**src/rtl/ram_port_arbiter_pkg.sv**
```systemverilog
// ram_port_arbiter_pkg
// Shared definitions for the two-port RAM arbiter.
// Contents:
//   DEFAULT_ADDR_W / DEFAULT_DATA_W : default RAM address and data widths
//   PORT_FETCH / PORT_DATA          : port identifiers, also used as bit
//                                     positions in request/grant vectors
//   state_e                         : arbiter FSM state encoding
package ram_port_arbiter_pkg;

    localparam int DEFAULT_ADDR_W = 16;
    localparam int DEFAULT_DATA_W = 8;

    localparam logic PORT_FETCH = 1'b0;
    localparam logic PORT_DATA  = 1'b1;

    typedef enum logic [2:0] {
        ST_IDLE   = 3'd0,
        ST_READ1  = 3'd1,
        ST_READ2  = 3'd2,
        ST_WRITE1 = 3'd3,
        ST_DONE   = 3'd4
    } state_e;

endpackage

```
**src/rtl/ram_port_arbiter_arb_rr2.sv**
```systemverilog
// arb_rr2
// Combinational two-way round-robin arbiter.
// Ports:
//   req        in  [1:0]  request bits, indexed by port ID
//   last_grant in  1      port ID that won the previous grant
//   grant      out [1:0]  one-hot grant, indexed by port ID (zero if no request)
module arb_rr2
    import ram_port_arbiter_pkg::*;
(
    input  logic [1:0] req,
    input  logic       last_grant,
    output logic [1:0] grant
);

    // A lone requester always wins; on a tie the port that did not win
    // last time is chosen so neither port can starve the other.
    always_comb begin
        grant = 2'b00;
        if (req[PORT_FETCH] && req[PORT_DATA]) begin
            if (last_grant == PORT_DATA) begin
                grant[PORT_FETCH] = 1'b1;
            end else begin
                grant[PORT_DATA] = 1'b1;
            end
        end else begin
            grant = req;
        end
    end

endmodule

```
**src/rtl/ram_port_arbiter.sv**
```systemverilog
// ram_port_arbiter
// Shares one synchronous single-port RAM between a read-only fetch port
// (stage12) and a read/write data port (stage3). One access at a time;
// every output is registered.
// Ports:
//   ram_clk, rst               clock; synchronous active-low reset
//   stage12_read/_address      fetch read request (level) and address
//   stage12_read_ready/_data_out   fetch completion pulse and held read data
//   stage3_req/_write/_address/_write_data   data-port request, direction,
//                                            address and write data
//   stage3_ready/_read_data_out    data-port completion pulse and held read data
//   ram_write_enable/_address/_data_in       RAM control outputs
//   ram_data_out               registered RAM read data
//   busy                       high whenever an access is in progress
module ram_port_arbiter
    import ram_port_arbiter_pkg::*;
#(
    parameter int ADDR_W = DEFAULT_ADDR_W,
    parameter int DATA_W = DEFAULT_DATA_W
) (
    input  logic              ram_clk,
    input  logic              rst,
    input  logic              stage12_read,
    input  logic [ADDR_W-1:0] stage12_read_address,
    output logic              stage12_read_ready,
    output logic [DATA_W-1:0] stage12_read_data_out,
    input  logic              stage3_req,
    input  logic              stage3_write,
    input  logic [ADDR_W-1:0] stage3_address,
    input  logic [DATA_W-1:0] stage3_write_data,
    output logic              stage3_ready,
    output logic [DATA_W-1:0] stage3_read_data_out,
    output logic              ram_write_enable,
    output logic [ADDR_W-1:0] ram_address,
    output logic [DATA_W-1:0] ram_data_in,
    input  logic [DATA_W-1:0] ram_data_out,
    output logic              busy
);

    state_e            state_q, state_d;
    logic              grant_port_q, grant_port_d;
    logic              last_grant_q, last_grant_d;
    logic              stage12_read_ready_q, stage12_read_ready_d;
    logic [DATA_W-1:0] stage12_read_data_q, stage12_read_data_d;
    logic              stage3_ready_q, stage3_ready_d;
    logic [DATA_W-1:0] stage3_read_data_q, stage3_read_data_d;
    logic              ram_write_enable_q, ram_write_enable_d;
    logic [ADDR_W-1:0] ram_address_q, ram_address_d;
    logic [DATA_W-1:0] ram_data_in_q, ram_data_in_d;
    logic              busy_q, busy_d;

    logic [1:0] req;
    logic [1:0] grant;

    always_comb begin
        req             = 2'b00;
        req[PORT_FETCH] = stage12_read;
        req[PORT_DATA]  = stage3_req;
    end

    arb_rr2 u_arb_rr2 (
        .req        (req),
        .last_grant (last_grant_q),
        .grant      (grant)
    );

    // Next-state logic. Ready pulses and the write strobe default low so
    // they last exactly one cycle; address, write data and read-data
    // registers default to holding their value.
    always_comb begin
        state_d              = state_q;
        grant_port_d         = grant_port_q;
        last_grant_d         = last_grant_q;
        stage12_read_ready_d = 1'b0;
        stage12_read_data_d  = stage12_read_data_q;
        stage3_ready_d       = 1'b0;
        stage3_read_data_d   = stage3_read_data_q;
        ram_write_enable_d   = 1'b0;
        ram_address_d        = ram_address_q;
        ram_data_in_d        = ram_data_in_q;

        case (state_q)
            ST_IDLE: begin
                if (grant != 2'b00) begin
                    grant_port_d = grant[PORT_DATA];
                    last_grant_d = grant[PORT_DATA];
                    if (grant[PORT_DATA]) begin
                        ram_address_d = stage3_address;
                        if (stage3_write) begin
                            ram_write_enable_d = 1'b1;
                            ram_data_in_d      = stage3_write_data;
                            state_d            = ST_WRITE1;
                        end else begin
                            state_d = ST_READ1;
                        end
                    end else begin
                        ram_address_d = stage12_read_address;
                        state_d       = ST_READ1;
                    end
                end
            end

            // RAM samples the address at this edge.
            ST_READ1: begin
                state_d = ST_READ2;
            end

            // RAM output now reflects the sampled address.
            ST_READ2: begin
                if (grant_port_q == PORT_DATA) begin
                    stage3_read_data_d = ram_data_out;
                    stage3_ready_d     = 1'b1;
                end else begin
                    stage12_read_data_d  = ram_data_out;
                    stage12_read_ready_d = 1'b1;
                end
                state_d = ST_DONE;
            end

            // RAM performs the write at this edge.
            ST_WRITE1: begin
                stage3_ready_d = 1'b1;
                state_d        = ST_DONE;
            end

            // Requests are ignored here; a request still held in IDLE is
            // treated as a fresh access.
            ST_DONE: begin
                state_d = ST_IDLE;
            end

            default: begin
                state_d = ST_IDLE;
            end
        endcase

        busy_d = (state_d != ST_IDLE);
    end

    // State register. Reset abandons any in-flight access without a
    // ready pulse; fetch wins the first tie because last_grant starts at
    // the data port.
    always_ff @(posedge ram_clk) begin
        if (!rst) begin
            state_q              <= ST_IDLE;
            grant_port_q         <= PORT_FETCH;
            last_grant_q         <= PORT_DATA;
            stage12_read_ready_q <= 1'b0;
            stage12_read_data_q  <= '0;
            stage3_ready_q       <= 1'b0;
            stage3_read_data_q   <= '0;
            ram_write_enable_q   <= 1'b0;
            ram_address_q        <= '0;
            ram_data_in_q        <= '0;
            busy_q               <= 1'b0;
        end else begin
            state_q              <= state_d;
            grant_port_q         <= grant_port_d;
            last_grant_q         <= last_grant_d;
            stage12_read_ready_q <= stage12_read_ready_d;
            stage12_read_data_q  <= stage12_read_data_d;
            stage3_ready_q       <= stage3_ready_d;
            stage3_read_data_q   <= stage3_read_data_d;
            ram_write_enable_q   <= ram_write_enable_d;
            ram_address_q        <= ram_address_d;
            ram_data_in_q        <= ram_data_in_d;
            busy_q               <= busy_d;
        end
    end

    assign stage12_read_ready    = stage12_read_ready_q;
    assign stage12_read_data_out = stage12_read_data_q;
    assign stage3_ready          = stage3_ready_q;
    assign stage3_read_data_out  = stage3_read_data_q;
    assign ram_write_enable      = ram_write_enable_q;
    assign ram_address           = ram_address_q;
    assign ram_data_in           = ram_data_in_q;
    assign busy                  = busy_q;

endmodule
```
**config.mk**
```make
export PLATFORM = asap7
export DESIGN_NAME = ram_port_arbiter
export DESIGN_NICKNAME = d
export VERILOG_FILES = /design/src/rtl/ram_port_arbiter_pkg.sv /design/src/rtl/ram_port_arbiter_arb_rr2.sv /design/src/rtl/ram_port_arbiter.sv
export SDC_FILE = /design/constraint.sdc
export NUM_CORES = 1
export LEC_CHECK = 0
export ABC_AREA = 1
export BUFFER_PORTS_ARGS = -buffer_cell BUFx2_ASAP7_75t_R
export CORE_ASPECT_RATIO = 1.75
export CORE_MARGIN = 2.5
export CORE_UTILIZATION = 40
export CORNER = TC
export DETAILED_ROUTE_END_ITERATION = 8
export PLACE_DENSITY = 0.67
export RECOVER_POWER = 25
export SKIP_CTS_REPAIR_TIMING = 1
export SLEW_MARGIN = 20
export SYNTH_ARGS = -nofsm -noshare
export SYNTH_HDL_FRONTEND = slang
export SYNTH_SLANG_ARGS = --single-unit
```
**constraint.sdc**
```tcl
# times in ps, capacitances in fF
create_clock -name ram_clk -period 270 [get_ports ram_clk]
set_input_delay 0 -clock ram_clk [delete_from_list [all_inputs] [get_ports ram_clk]]
set_output_delay 0 -clock ram_clk [all_outputs]
set_load 0.5 [all_outputs]
```
# --- Yosys cells after proc, flatten, opt, wreduce, memory -nomap -nowiden ---
# Index checks and enable logic that the tools add are counted.
totals:
  ff_bits: 49
  input_bits: 53
  out_inout_bits: 44
op_classes:
  n_bitwise: 1
  eq_ne: 3
  reduce_logical: 11
  n_mux: 12
ops:
  columns: ["cell", "count"]
  rows:
  - ["16-bit 2-to-1 mux", 1]
  - ["3-bit case mux with 3 select lines", 1]
  - ["2-bit AND reduction", 4]
  - ["4-bit AND reduction", 2]
  - ["3-bit by 2-bit equality test with 1-bit output, second input constant", 2]
  - ["3-bit 2-to-1 mux", 2]
  - ["1-bit 2-to-1 mux", 5]
  - ["2-bit 2-to-1 mux", 2]
  - ["3-bit by 1-bit equality test with 1-bit output, second input constant", 1]
  - ["3-bit logical NOT", 1]
  - ["3-bit nonzero test", 1]
  - ["1-bit case mux with 2 select lines", 1]
  - ["2-bit nonzero test", 1]
  - ["2-bit OR reduction", 1]
  - ["1-bit logical AND", 1]
  - ["1-bit inverter", 1]

# --- Logic depth before layout (Yosys ltp) ---
# Gate-level depths: netlist of the first run.
logic_depth:
  ltp_word: 6
  mapped_depth: 7
  ltp_nobuf: 6

# --- Cells and area by module ---
# Synthesis of the first run repeated with hierarchy kept, for this count alone.
unflattened:
  cells_unflattened: 293
  hier_area_um2: 37.252
modules_own_cells:
  columns: ["mod", "cells_per_inst", "area_per_inst_um2", "n_inst"]
  rows:
  - ["ram_port_arbiter", 288, 36.844, 1]
  - ["arb_rr2", 5, 0.408, 1]

# --- Worst setup path after synthesis of the first run ---
# OpenSTA, ideal clock, no wires.
synth_timing:
  path_type: "register to register"
  startpoint: "register state_q[0]"
  endpoint: "register ram_address_q[10] (netlist: ram_address[10])"
  required_time_ps: 249.0
  arrival_time_ps: 198.3
  path_slack_ps: 50.7
  stages_incl_launch_ff: 6
  synth_period_minus_slack_ps: 219.3
  setup_ps: 21.0
  cell_sequence: "DFFHQNx1 > OAI21x1 > NOR2x2 > BUFx2 > OAI21x1 > AOI21x1"
synth_between:
  elab_chain_len: 2
synth_rtl:
  columns: ["element", "line", "text"]
  rows:
  - ["from (decl)", "ram_port_arbiter.sv:40", "state_e state_q, state_d;"]
  - ["from (signal assigned)", "ram_port_arbiter.sv:157", "state_q <= state_d;"]
  - ["3-bit logical NOT", "ram_port_arbiter.sv:82", "case (state_q)"]
  - ["2-bit AND reduction (no source line)", null, null]
  - ["to (signal assigned)", "ram_port_arbiter.sv:165", "ram_address_q <= ram_address_d;"]
  - ["to (decl)", "ram_port_arbiter.sv:48", "logic [ADDR_W-1:0] ram_address_q, ram_address_d;"]
# No other way between the ends.
# A chain may end at the register's enable or synchronous reset.

# --- Worst setup path in the final report of the first run ---
layout_timing:
  startpoint: "register last_grant_q"
  endpoint: "register ram_data_in_q[3] (netlist: ram_data_in[3])"
layout_between:
  elab_chain_len: 4
layout_rtl:
  columns: ["element", "line", "text"]
  rows:
  - ["from (decl)", "ram_port_arbiter.sv:42", "logic last_grant_q, last_grant_d;"]
  - ["from (signal assigned)", "ram_port_arbiter.sv:159", "last_grant_q <= last_grant_d;"]
  - ["1-bit 2-to-1 mux", "ram_port_arbiter_arb_rr2.sv:20", "if (last_grant == PORT_DATA) begin"]
  - ["2-bit 2-to-1 mux *", "ram_port_arbiter_arb_rr2.sv:19", "if (req[PORT_FETCH] && req[PORT_DATA]) begin"]
  - ["2-bit nonzero test", "ram_port_arbiter.sv:84", "if (grant != 2'b00) begin"]
  - ["4-bit AND reduction (no source line) *", null, null]
  - ["to (signal assigned)", "ram_port_arbiter.sv:166", "ram_data_in_q <= ram_data_in_d;"]
  - ["to (decl)", "ram_port_arbiter.sv:49", "logic [DATA_W-1:0] ram_data_in_q, ram_data_in_d;"]
# Every way passes the cells marked *; elsewhere a longest branch is shown, timed or not.

==> results of run 1 <==
[sequential cells by signal, indices dropped and copies added (netlist names)]
register               flops
state_q                    3
ram_write_enable           1
stage3_read_data_out       8
stage3_ready               1
ram_address               16
grant_port_q               1
stage12_read_ready         1
last_grant_q               1
busy                       1
ram_data_in                8
stage12_read_data_out      8
[final cells by class]
class	instances	area, um^2	share of cell area, %
Clock buffer	7	1.064	2.006
Clock inverter	1	0.07290	0.1374
Inverter	62	2.770	5.221
Multi-Input combinational cell	155	17.12	32.26
Sequential cell	49	14.29	26.93
Tap cell	90	2.624	4.946
Timing Repair Buffer	205	15.12	28.50
[stage by stage]
| stage | instance area (um^2) | std cells | setup slack, ps | util, % |
|---|---|---|---|---|
| after detailed placement | 44.56 | 460 | 53.02 | 52.24 |
| after CTS | 45.69 | 468 | 48.53 | 53.57 |
| final | 53.06 | 569 | 17.75 | 62.21 |
| after global routing | 53.06 | 569 | 7.089 | 62.21 |
| after floorplan | 35.37 | 280 | 50.67 | - |
| after global placement | 44.56 | 460 | 53.08 | 52.24 |
[cell families after synthesis]
logic type,Yosys count,share of synthesized area [%]
AND/OR/NAND/NOR,59,16.94
buffers and inverters,76,11.21
AO/OA/AOI/OAI,96,31.45
flip-flops,49,40.40
[how the worst max path moves through the flow]
stage / endpoint / slack (ps) / cells after the start / from
after global placement: stage3_read_data_out[1] / 53 / 7 / state_q[2]
after global routing: ram_data_in[3] / 7 / 6 / last_grant_q
after detailed placement: stage3_read_data_out[1] / 53 / 7 / state_q[2]
final: ram_data_in[3] / 18 / 6 / last_grant_q
after floorplan: ram_address[10] / 51 / 5 / state_q[0]
after CTS: ram_data_in[6] / 49 / 4 / last_grant_q
[placed cells by master (no fill, tap or decap)]
cell type,synthesis,layout
AND2x2,12,12
AND3x1,1,1
AO21x1,2,2
AOI21x1,51,51
BUFx2,8,197
BUFx24,0,1
BUFx3,4,7
BUFx4,0,5
BUFx4f,1,1
BUFx6f,1,1
DFFHQNx1,49,49
INVx1,60,60
INVx2,1,1
INVx3,0,1
INVx4,1,1
NAND2x1,23,23
NAND2x2,1,1
NAND3x1,9,9
NOR2x1,11,11
NOR2x2,2,2
OA21x2,1,1
OAI21x1,42,42
[metal layers]
layer | track usage (%) | wire [um] | vias up | share of wire, %
M5 | 4.284 | 111 | 0 | 12
M7 | 0 | 0 | - | 0
M6 | 0 | 0 | 0 | 0
M1 | - | - | 1265 | -
M2 | 7.543 | 271 | 1472 | 29
M3 | 9.819 | 475 | 143 | 50
M4 | 3.010 | 86 | 72 | 9.1
[worst max-delay path, cell delays in order (launching register included)]
cell,delay (ps)
DFFHQNx1,61
OAI21x1,56
NOR2x2,57
NAND3x1,23
BUFx2,23
AOI21x1,8
BUFx2,25
[power by group through the flow]
stage	Sequential (W)	Combinational [W]	Clock [W]
2_1_floorplan	0.000258	0.000105	0
5_1_grt	0.000250	0.000197	0.000159
4_1_cts	0.000249	0.000149	0.000155
3_3_place_gp	0.000259	0.000147	0
3_5_place_dp	0.000259	0.000148	0
6_report	0.000249	0.000186	0.000151
==> flow_summary.ini, run 1 <==
[power]
p_total_w = 0.0005867
p_sw_w = 0.0001799
switching_share_pct = 30.67
power_density_mw_per_mm2 = 11060
vdd_drop_max_v = 0.003167
power_leakage_nw = 45.27
p_comb_share_pct = 31.7
intPower_w = 0.0004067
sequentialPowerShare_pct = 42.5
pwr-share-clk_pct = 25.8

[finish]
layout-drive-gt1-share_pct = 48.23
nets = 531
diodes = 0
syn2layout_area_growth_pct = 50.00
fillers = 494

[cts]
htree_levels = 2
cts_sinks = 49
cts.clk_slew.worst_paths_ps = 29
numCtsBuffers = 5
clock_latency_ps = 60
cts_max_path_buffers = 2
clockRootBuffer = BUFx4
cts_tree = built

[timing]
finClkSkew_ps = 4.553
period_share_pct = 93.43
setup_violations = 0
worstMarginPinSlew_ps = 135.2
period_needed_ps = 252.3
slew_violations = 0
rsz0062_at_grt = false
fmax_ghz = 3.964
final_hold_viol_count = 20
tns_ps = 0
whs_ps = -35.57
slew_headroom_pct = 57.75

[critical_path]
r2r_start = last_grant_q
arrival_ps = 314
critPathMaxFanout = 9
rr_worst_depth = 6
worst_setup_path_start_kind = flip-flop
cp-end-kind = flip-flop
rrSetupSlack_ps = 18
crit_required_ps = 331
critical_path_class = flip-flop to flip-flop
reg2reg_to = ram_data_in[3]

[detailed_routing]
drc = 0
ant_nets = 0
dr_total_vias = 2952
vias_per_cell = 5.188
first_pass_iters = 3
drt_iter0_drc = 50
totalWireLength_um = 944
wl_per_cell_um = 1.659

[flow_run]
maxCapViolCount = 0

[grt]
overflow = 0
grt_max_degree = 27
grt_pass1_wl_um = 1297
grt_pass1_vias = 2516
grt.total_usage_pct = 4.983

[hold_path]
hold_class = input port to flip-flop
min_path_cells = 3
hp-start = stage3_write_data[1]
hold_end = ram_data_in[1]

[floorplanning]
die_area_um2 = 211.2
core_um2 = 85.29
die_w_um = 12.11
initial_utilization_pct = 41.47
num_rows = 45
num_io_pins = 97
fp.dieH_um = 17.44

[synth]
async_reset_ff_share_pct = 0
syn-cell-area_um2 = 35.37
synth_cells = 280
ys_warn_count = 1
yosysUniqueCellTypes = 19
synth_commonest_cells = 60 x INVx1, 51 x AOI21x1, 49 x DFFHQNx1
synth_top_area_cell = DFFHQNx1
synth_area_leaders = DFFHQNx1 40%, AOI21x1 17%, OAI21x1 14%, INVx1 7.4%, NAND2x1 5.7%
avgSynthCellArea_um2 = 0.1263
yosysMostFrequentCell = INVx1
synth_flop_cell = DFFHQNx1
ys_seq_area_share_pct = 40.40
synth_top_area_share_pct = 40.40
syn_nets = 333
ys_seq_elements = 49

[placed_design]
port_buffers = 96
place.gp.congestion = 0.5120
dp_hpwl_um = 716.4

[status]
violations = negative hold slack
status = finished with violations
(Power assumes the default switching activity.)
==> inputs of run 2 (changes only) <==
--- a/config.mk
+++ b/config.mk
@@ -7,7 +7,7 @@
 export LEC_CHECK = 0
 export ABC_AREA = 1
 export BUFFER_PORTS_ARGS = -buffer_cell BUFx2_ASAP7_75t_R
-export CORE_ASPECT_RATIO = 1.75
+export CAP_MARGIN = 40
 export CORE_MARGIN = 2.5
 export CORE_UTILIZATION = 40
 export CORNER = TC
==> run 2 against run 1 <==
Against the previous run: combinational power hardly changed; cell count is 4.2% lower; cell area is 2.1% lower; non-clock buffer count is 2 lower; the flow still finishes with violations (negative hold slack); fmax is 1.8% higher; power is 6.4% lower; die area is 1.8% lower; first-iteration DRC count is 54% lower; highest routed layer unchanged; critical path type unchanged; largest power group unchanged; sequential power hardly changed; sequential share of layout area is 0.57 points higher; largest cell class unchanged.
==> flow_summary.ini, run 2 (synthesis gave the netlist of run 1 again) <==
[status]
status = finished with violations
violations = negative hold slack

[cts]
cts_sinks = 49
clockRootBuffer = BUFx2
clock_latency_ps = 56
htree_levels = 2
cts_max_path_buffers = 2
numCtsBuffers = 5
cts.clk_slew.worst_paths_ps = 44
cts_tree = built

[detailed_routing]
first_pass_iters = 4
dr_total_vias = 2940
drt_iter0_drc = 23
drc = 0
totalWireLength_um = 935
ant_nets = 0
vias_per_cell = 5.394
wl_per_cell_um = 1.716

[finish]
largest_reg_flops = 16
layout.cells.most_common = BUFx2
layout-drive-gt1-share_pct = 48.01
final_cell_mix = 203 x BUFx2, 60 x INVx1, 51 x AOI21x1
nets = 529
fillers = 477
instances_no_fill = 545
diodes = 0
seq_area_um2 = 14.29
multiInputGateArea_um2 = 17.12
syn2layout_area_growth_pct = 46.87

[floorplanning]
num_rows = 34
num_io_pins = 97
die_area_um2 = 207.4
initial_utilization_pct = 41.24
fp.dieH_um = 14.40
die_w_um = 14.40
core_um2 = 85.76

[power]
vdd_drop_max_v = 0.002933
sequentialPowerShare_pct = 45.3
p_total_w = 0.0005494
intPower_w = 0.0003744
pwr-share-clk_pct = 21.1
switching_share_pct = 31.84
power_leakage_nw = 44.48
p_comb_share_pct = 33.7
p_sw_w = 0.0001749
power_density_mw_per_mm2 = 10580

[timing]
period_needed_ps = 247.8
slew_violations = 0
setup_ws_ps = 22.15
final_hold_viol_count = 24
rsz0062_at_grt = false
setup_violations = 0
period_share_pct = 91.79
finClkSkew_ps = 4.848
whs_ps = -37.02
worstMarginPinSlew_ps = 136.2
fmax_ghz = 4.035
tns_ps = 0
slew_headroom_pct = 57.43

[critical_path]
crit_required_ps = 316
rrSetupSlack_ps = 22
arrival_ps = 294
max_stage_delay_ps = 66
critical_path_class = flip-flop to flip-flop
cp-end-kind = flip-flop
slowest_stage = DFFHQNx1
crit_chain = NAND2x1 > NOR2x2 > INVx4 > AOI21x1 > BUFx2 > AOI21x1 > BUFx2
critPathMaxFanout = 26
worst_setup_path_start_kind = flip-flop

[grt]
overflow = 0
grt_pass1_wl_um = 1276
grt_pass1_vias = 2401
grt.total_usage_pct = 4.790
grt_max_degree = 38

[hold_path]
hold_class = input port to flip-flop

[placed_design]
dp_cells = 435
place.gp.congestion = 0.5168
port_buffers = 96
place_ws_ps = 31.83
dp_hpwl_um = 671.4

[flow_run]
maxCapViolCount = 0
==> run 2: cell count changes in the layout (fill, tap and decap cells not counted), sizes merged <==
cell  previous run  this run
BUF            212       211
INV             63        62
==> run 2: cell type report <==
type                            instances  share of cell area [%]
Multi-Input combinational cell        155                   32.95
Timing Repair Buffer                  203                   28.85
Sequential cell                        49                   27.50
Inverter                               62                   5.333
Tap cell                               68                   3.817
Clock buffer                            8                   1.544
==> run 2: path summary, 6_finish.rpt <==
path	from	endpoint	depth (start not counted)
worst max-delay path	state_q[1]	ram_address[6]	7
worst min-delay path	stage3_write_data[0]	ram_data_in[0]	3
worst max register to register	state_q[1]	ram_address[6]	7
worst min register to register	ram_data_in[0]	ram_data_in[0]	3
==> run 2: power groups by stage <==
stage,combinational [W],clock [W],sequential (W)
after detailed placement,0.000147,0,0.000259
after CTS,0.000148,0.000118,0.000248
final,0.000185,0.000116,0.000249
after floorplan,0.000105,0,0.000258
after global routing,0.000196,0.000123,0.000249
after global placement,0.000146,0,0.000259
==> run 2: layer usage <==
metal	wire length [um]	global-route usage [%]	vias up
M7	0	0	-
M6	0	0	0
M5	76	2.679	0
M4	122	4.322	60
M3	453	8.625	143
M2	283	8.186	1476
M1	-	-	1261
==> run 2: through the flow <==
step	hold WS (ps)	cell area [um^2]	util [%]
2_1_floorplan	7.115	35.37	-
3_3_place_gp	26.55	43.71	50.97
3_5_place_dp	26.33	43.71	50.97
4_1_cts	-44.64	44.51	51.90
5_1_grt	-38.61	51.95	60.57
6_report	-37.02	51.95	60.57
==> run 2: worst max-delay path, delay by kind of cell, from the launching register on <==
family / cells / cell delay, ps
buffers and inverters: 3 / 86
flip-flops: 1 / 66
AND/OR/NAND/NOR: 2 / 49
AO/OA/AOI/OAI: 2 / 30
